===== config.mk =====
export PLATFORM = asap7
export DESIGN_NAME = stdout_uart_tx_flat
export DESIGN_NICKNAME = d
export VERILOG_FILES = /design/src/rtl/stdio_pkg.sv /design/src/rtl/stdio_if.sv /design/src/rtl/uart_byte_tx.sv /design/src/rtl/stdout_uart_tx.sv /design/src/flat_wrapper.sv
export SDC_FILE = /design/constraint.sdc
export NUM_CORES = 1
export LEC_CHECK = 0
export CAP_MARGIN = 15
export CELL_PAD_IN_SITES_DETAIL_PLACEMENT = 1
export CELL_PAD_IN_SITES_GLOBAL_PLACEMENT = 2
export CORE_ASPECT_RATIO = 1.5
export CORE_MARGIN = 1.5
export CORE_UTILIZATION = 44
export CORNER = BC
export CTS_CLUSTER_SIZE = 25
export DETAILED_ROUTE_END_ITERATION = 12
export DONT_BUFFER_PORTS = 1
export GPL_ROUTABILITY_DRIVEN = 0
export PLACE_DENSITY_LB_ADDON = 0.15
export SLEW_MARGIN = 5
export SYNTH_ARGS = -nofsm -noshare
export SYNTH_HDL_FRONTEND = slang
export SYNTH_SLANG_ARGS = --single-unit

===== constraint.sdc =====
# times in ps, capacitances in fF
create_clock -name clk_i -period 384 [get_ports clk_i]
set_clock_uncertainty 5 [all_clocks]
set_input_delay 38.4 -clock clk_i [delete_from_list [all_inputs] [get_ports clk_i]]
set_output_delay 38.4 -clock clk_i [all_outputs]
set_load 1 [all_outputs]

===== src/rtl/stdio_pkg.sv =====
// Shared types and character helpers for the stdout path: hex digit encoding,
// line terminators and the byte-serializer state encoding.
package stdio_pkg;

    localparam logic [7:0] CHAR_CR   = 8'h0D;
    localparam logic [7:0] CHAR_LF   = 8'h0A;
    localparam logic [2:0] LAST_CHAR = 3'd5;

    typedef enum logic [1:0] {
        IDLE,
        START,
        DATA,
        STOP
    } tx_state_e;

    function automatic logic [7:0] nibble_to_ascii(logic [3:0] nib);
        return (nib < 4'd10) ? (8'h30 + {4'h0, nib}) : (8'h37 + {4'h0, nib});
    endfunction

    // Indices 0..3 are the nibbles MSB first, then CR, then LF.
    function automatic logic [7:0] char_at(logic [15:0] word, logic [2:0] idx);
        logic [7:0] c;
        case (idx)
            3'd0:    c = nibble_to_ascii(word[15:12]);
            3'd1:    c = nibble_to_ascii(word[11:8]);
            3'd2:    c = nibble_to_ascii(word[7:4]);
            3'd3:    c = nibble_to_ascii(word[3:0]);
            3'd4:    c = CHAR_CR;
            default: c = CHAR_LF;
        endcase
        return c;
    endfunction

endpackage


===== src/rtl/stdio_if.sv =====
// 16-bit valid/ready word channel between the stdout FIFO and its consumer.
interface stdio;
    logic        val;
    logic        rdy;
    logic [15:0] data;

    modport in     (input val, input data, output rdy);
    modport stdout (output val, output data, input rdy);
endinterface


===== src/rtl/uart_byte_tx.sv =====
// 8N1 byte serializer with a registered line output. A byte offered in the
// last STOP cycle starts immediately, so characters run back to back.
//
//   state | meaning
//   IDLE  | line high, ready for a byte
//   START | start bit (low) for CLKS_PER_BIT cycles
//   DATA  | eight data bits, LSB first
//   STOP  | stop bit (high); accepts the next byte on its last cycle
module uart_byte_tx
    import stdio_pkg::*;
#(
    parameter int unsigned CLKS_PER_BIT = 868
) (
    input  logic       clk_i,
    input  logic       rst_ni,
    input  logic [7:0] data,
    input  logic       val,
    output logic       rdy,
    output logic       tx_o
);

    localparam int unsigned    CW   = $clog2(CLKS_PER_BIT);
    localparam logic [CW-1:0]  LAST = CW'(CLKS_PER_BIT - 1);

    tx_state_e     state_q, state_d;
    logic [CW-1:0] baud_q, baud_d;
    logic [2:0]    bit_q, bit_d;
    logic [7:0]    byte_q, byte_d;
    logic          tx_q, tx_d;
    logic          bit_end;

    assign bit_end = (baud_q == LAST);

    always_ff @(posedge clk_i) begin
        if (!rst_ni) begin
            state_q <= IDLE;
            baud_q  <= '0;
            bit_q   <= '0;
            byte_q  <= '0;
            tx_q    <= 1'b1;
        end else begin
            state_q <= state_d;
            baud_q  <= baud_d;
            bit_q   <= bit_d;
            byte_q  <= byte_d;
            tx_q    <= tx_d;
        end
    end

    always_comb begin
        state_d = state_q;
        baud_d  = baud_q;
        bit_d   = bit_q;
        byte_d  = byte_q;
        case (state_q)
            IDLE: begin
                if (val) begin
                    state_d = START;
                    baud_d  = '0;
                    byte_d  = data;
                end
            end
            START: begin
                if (bit_end) begin
                    state_d = DATA;
                    baud_d  = '0;
                    bit_d   = 3'd0;
                end else begin
                    baud_d = baud_q + 1'b1;
                end
            end
            DATA: begin
                if (bit_end) begin
                    baud_d = '0;
                    if (bit_q == 3'd7) begin
                        state_d = STOP;
                    end else begin
                        bit_d = bit_q + 3'd1;
                    end
                end else begin
                    baud_d = baud_q + 1'b1;
                end
            end
            STOP: begin
                if (bit_end) begin
                    baud_d = '0;
                    if (val) begin
                        state_d = START;
                        byte_d  = data;
                    end else begin
                        state_d = IDLE;
                    end
                end else begin
                    baud_d = baud_q + 1'b1;
                end
            end
            default: state_d = IDLE;
        endcase
    end

    // Line level is computed from the next state so tx_o comes straight off a flop.
    always_comb begin
        tx_d = 1'b1;
        case (state_d)
            START:   tx_d = 1'b0;
            DATA:    tx_d = byte_d[bit_d];
            default: tx_d = 1'b1;
        endcase
        rdy = (state_q == IDLE) || ((state_q == STOP) && bit_end);
    end

    assign tx_o = tx_q;

endmodule


===== src/rtl/stdout_uart_tx.sv =====
// Renders each 16-bit stdout word as four hex digits plus CR LF on a UART line.
// One word in flight at a time; the next word is accepted one idle cycle after the last stop bit.
module stdout_uart_tx
    import stdio_pkg::*;
#(
    parameter int unsigned CLKS_PER_BIT = 868
) (
    input  logic clk_i,
    input  logic rst_ni,
    stdio.in     stdin,
    output logic tx_o,
    output logic busy_o
);

    if (CLKS_PER_BIT < 2) begin : g_param_check
        $error("stdout_uart_tx: CLKS_PER_BIT must be at least 2");
    end

    logic        active_q;
    logic [15:0] word_q;
    logic [2:0]  idx_q;
    logic        accept;
    logic        byte_val;
    logic        byte_rdy;
    logic [7:0]  byte_char;

    assign stdin.rdy = rst_ni && !active_q;
    assign accept    = stdin.val && stdin.rdy;

    // Character 0 comes straight from the bus so its start bit begins the cycle after accept.
    always_comb begin
        byte_val  = accept;
        byte_char = char_at(stdin.data, 3'd0);
        if (active_q) begin
            byte_val  = (idx_q != LAST_CHAR);
            byte_char = char_at(word_q, idx_q + 3'd1);
        end
    end

    always_ff @(posedge clk_i) begin
        if (!rst_ni) begin
            active_q <= 1'b0;
            word_q   <= '0;
            idx_q    <= '0;
        end else if (accept) begin
            active_q <= 1'b1;
            word_q   <= stdin.data;
            idx_q    <= '0;
        end else if (active_q && byte_rdy) begin
            if (byte_val) begin
                idx_q <= idx_q + 3'd1;
            end else begin
                active_q <= 1'b0;
            end
        end
    end

    assign busy_o = active_q;

    uart_byte_tx #(
        .CLKS_PER_BIT (CLKS_PER_BIT)
    ) u_byte_tx (
        .clk_i  (clk_i),
        .rst_ni (rst_ni),
        .data   (byte_char),
        .val    (byte_val),
        .rdy    (byte_rdy),
        .tx_o   (tx_o)
    );

endmodule


===== src/flat_wrapper.sv =====
// flat-port wrapper written by rule: the top's interface ports become plain ports
module stdout_uart_tx_flat import stdio_pkg::*;
#(
    parameter int unsigned CLKS_PER_BIT = 868
)
  (clk_i, rst_ni, tx_o, busy_o, stdin_val, stdin_data, stdin_rdy);
  stdio stdin_i ();
  input  logic clk_i;
  input  logic rst_ni;
  output logic tx_o;
  output logic busy_o;
  input wire logic [$bits(stdin_i.val)-1:0] stdin_val;
  input wire logic [$bits(stdin_i.data)-1:0] stdin_data;
  output wire logic [$bits(stdin_i.rdy)-1:0] stdin_rdy;
  assign stdin_i.val = stdin_val;
  assign stdin_i.data = stdin_data;
  assign stdin_rdy = stdin_i.rdy;
  stdout_uart_tx #(.CLKS_PER_BIT(CLKS_PER_BIT)) u_core (.clk_i(clk_i), .rst_ni(rst_ni), .stdin(stdin_i), .tx_o(tx_o), .busy_o(busy_o));
endmodule

==> flow_summary.ini <==
[synth]
synth-seq-area-share = 0.3198
yosysUniqueCellTypes = 41
synthTopCellsByArea = DFFHQNx1 32%, AO21x1 8.5%, AND3x1 6.3%, INVx1 4.0%, OA211x2 3.5%
synth_seq_cells = 44
synth_comb_area_leader = simple AND/OR/NAND/NOR gates
syn_area_um2 = 40.12
synth_top_area_share = 0.3198
yosys.area.top_type = DFFHQNx1
netlist_instances = 329
synthXorXnorAreaFrac = 0.02798
synth.avg_cell_area_um2 = 0.1220
yosys_warnings = 1
synth_compound_area_frac = 0.2820
synthesis.nets = 348
synthAdderAreaFrac = 0
yosys.area_share.simple = 0.2903
async_flop_share = 0
synth-main-ff-cell = DFFHQNx1

[layout]
nets = 361
diodes = 0
final_layout_size_suffix_gt1_frac = 0.2719
area.growth.synth_to_final_pct = 8.649

[grt]
grt_max_degree = 23
grtUsageTotal = 0.07207
grt-ovfl-total = 0
grt_pass1_wl_um = 1436
grt_pass1_vias = 2985

[status]
status = completed

[setup_path]
crit_path_end_kind = flip-flop
required_ps = 421
worstReg2RegStart = u_core.idx_q[1]
arrival_ps = 332
crit_path_max_fanout = 12
worst-setup-path-type = reg2reg
startpoint = u_core.idx_q[1]
start_kind = flip-flop

[clocking]
cts_buffers = 5
cts.sinks = 44
clockBufferDepth = 2
cts_max_level = 2
postCtsSetupRepairBufs = 0
clk_latency_ps = 43
cts-root-buf = BUFx4
clk_pin_slew_worst_paths_ps = 20
cts_tree = built

[sta]
timing.final.crit_period_ps = 295.1
worst_pin_slew_ps = 112.9
finalHoldViolations = 0
setup_slack_ps = 88.92
tns_ps = 0
relSlewSlack = 0.6471
finalSetupViolations = 0
max_freq_ghz = 3.389
slew_violations = 0
min_period_over_period = 0.7684
rsz0062_at_grt = no

[drt]
avgViaCountPerCell = 6.979
vias = 2973
ant_nets = 0
remaining_drc_errors = 0
dr.pass1.iters = 5
wire_per_inst_um = 2.167
drt_iter0_markers = 74
routed_wl_um = 923

[floorplanning]
rows = 42
core_um2 = 88.18
io_pins = 22
start_util = 0.4550
die-area_um2 = 158.7
die_h_um = 14.70
die_x_um = 10.80

[pwr]
power_density_mw_per_mm2 = 8669
peakVddDrop_mv = 2.628
p_leak_uw = 0.02584

[worst_hold_path]
hp-class = in2reg
hold_start = stdin_data[8]

[placement]
place_ws_ps = 85.81
dp_hpwl_um = 677.3
io_buffer_count = 0

[job]
maxCapViolations = 0
==> placed cells by master (no fill, tap or decap), types with 3 or more instances in the layout <==
cell       n
DFFHQNx1  44
AO21x1    39
INVx1     37
AND3x1    29
BUFx2     22
OR3x1     16
NAND2x1   15
NOR2x1    14
AND2x2    13
AND4x1    12
OA211x2   12
OA21x2    11
AOI21x1   10
OR2x2      7
XNOR2x2    7
BUFx4      5
OAI21x1    4
AO221x1    4
AO32x1     4
INVx2      3
AND5x1     3
AOI211x1   3
OR4x1      3
==> through the flow <==
| step | hold slack, ps | total power [uW] | std cells | util | area, um2 |
|---|---|---|---|---|---|
| final | 1.428 | 377.9 | 426 | 0.4944 | 43.59 |
| after global routing | 0.03111 | 387.3 | 426 | 0.4944 | 43.59 |
| after CTS | 0.8053 | 379.3 | 423 | 0.4919 | 43.38 |
| after detailed placement | 37.23 | 270.1 | 398 | 0.4678 | 41.25 |
| after global placement | 37.11 | 270.3 | 398 | 0.4678 | 41.25 |
| after floorplan | 35.23 | 266.9 | 329 | - | 40.12 |
==> registers in the layout, summed over array words and instances, names as in the netlist <==
name and count:
u_core.u_byte_tx.state_q 2, u_core.busy_o 1, u_core.u_byte_tx.baud_q 10, u_core.u_byte_tx.tx_o 1
u_core.idx_q 3, u_core.u_byte_tx.byte_q 8, u_core.u_byte_tx.bit_q 3, u_core.word_q 16
==> synth_stat cells, types with 2 or more instances <==
cell type / n
AOI21x1: 10
NOR2x1: 14
OAI21x1: 4
OR5x1: 2
OR4x1: 3
AND4x1: 12
OA22x2: 2
OR2x2: 7
OA33x2: 2
NOR3x1: 2
AO221x1: 4
AND2x2: 13
AOI221x1: 2
AO21x1: 39
XNOR2x2: 7
OA211x2: 12
INVx1: 37
INVx2: 3
AOI211x1: 3
BUFx3: 6
AND3x1: 29
BUFx4f: 2
NAND2x1: 15
AND5x1: 3
OR3x1: 16
AOI22x1: 2
OAI22x1: 2
DFFHQNx1: 44
AO32x1: 4
OA21x2: 11
BUFx2: 7
==> critical path, stage by stage (launching register included) <==
cell and delay [ps]:
DFFHQNx1 67, INVx1 23, OR3x1 31, AO21x1 28, NAND2x1 40, OA211x2 32
NOR3x1 10, OR5x1 32, OA211x2 23
==> path summary, 6_finish.rpt <==
check                          endpoint  slack (ps)  cells past startpoint
max               u_core.u_byte_tx.tx_o          89                      8
min                    u_core.word_q[8]           1                      2
max reg2reg       u_core.u_byte_tx.tx_o          89                      8
min reg2reg  u_core.u_byte_tx.byte_q[7]          39                      2
==> report_power, final <==
| group | internal, uW | switching (uW) |
|---|---|---|
| Sequential | 184 | 9.51 |
| Clock | 52.2 | 56.1 |
| Combinational | 36.4 | 39.5 |
| Total | 273 | 105 |
==> cell type report <==
cell class                      instances  area, um2
Fill cell                             623      44.59
Multi-Input combinational cell        229      24.09
Sequential cell                        44      12.83
Tap cell                               84      2.449
Inverter                               40      1.793
Timing Repair Buffer                   22      1.618
Clock buffer                            7     0.8165
==> kinds of logic (layout without fill, tap and decap cells) <==
kind of cell	after synthesis	count (layout)
AO/OA/AOI/OAI	100	100
XOR/XNOR	7	7
buffers and inverters	56	69
AND/OR/NAND/NOR	122	122
flip-flops	44	44
==> repair_timing <==
action | CTS | global route
endpoints found under the hold margin | 32 | 3
resized for setup | 0 | 0
hold buffers | 18 | 3
setup endpoints to repair | 0 | 0
==> per-layer routing <==
metal / vias up / global-route usage / wire length, um
M3: 92 / 0.1819 / 544
M2: 1651 / 0.1210 / 311
M7: - / 0 / 0
M5: 0 / 0.02470 / 42
M4: 28 / 0.01359 / 26
M1: 1202 / - / -
M6: 0 / 0 / 0
Power figures use the tool's default switching activity.
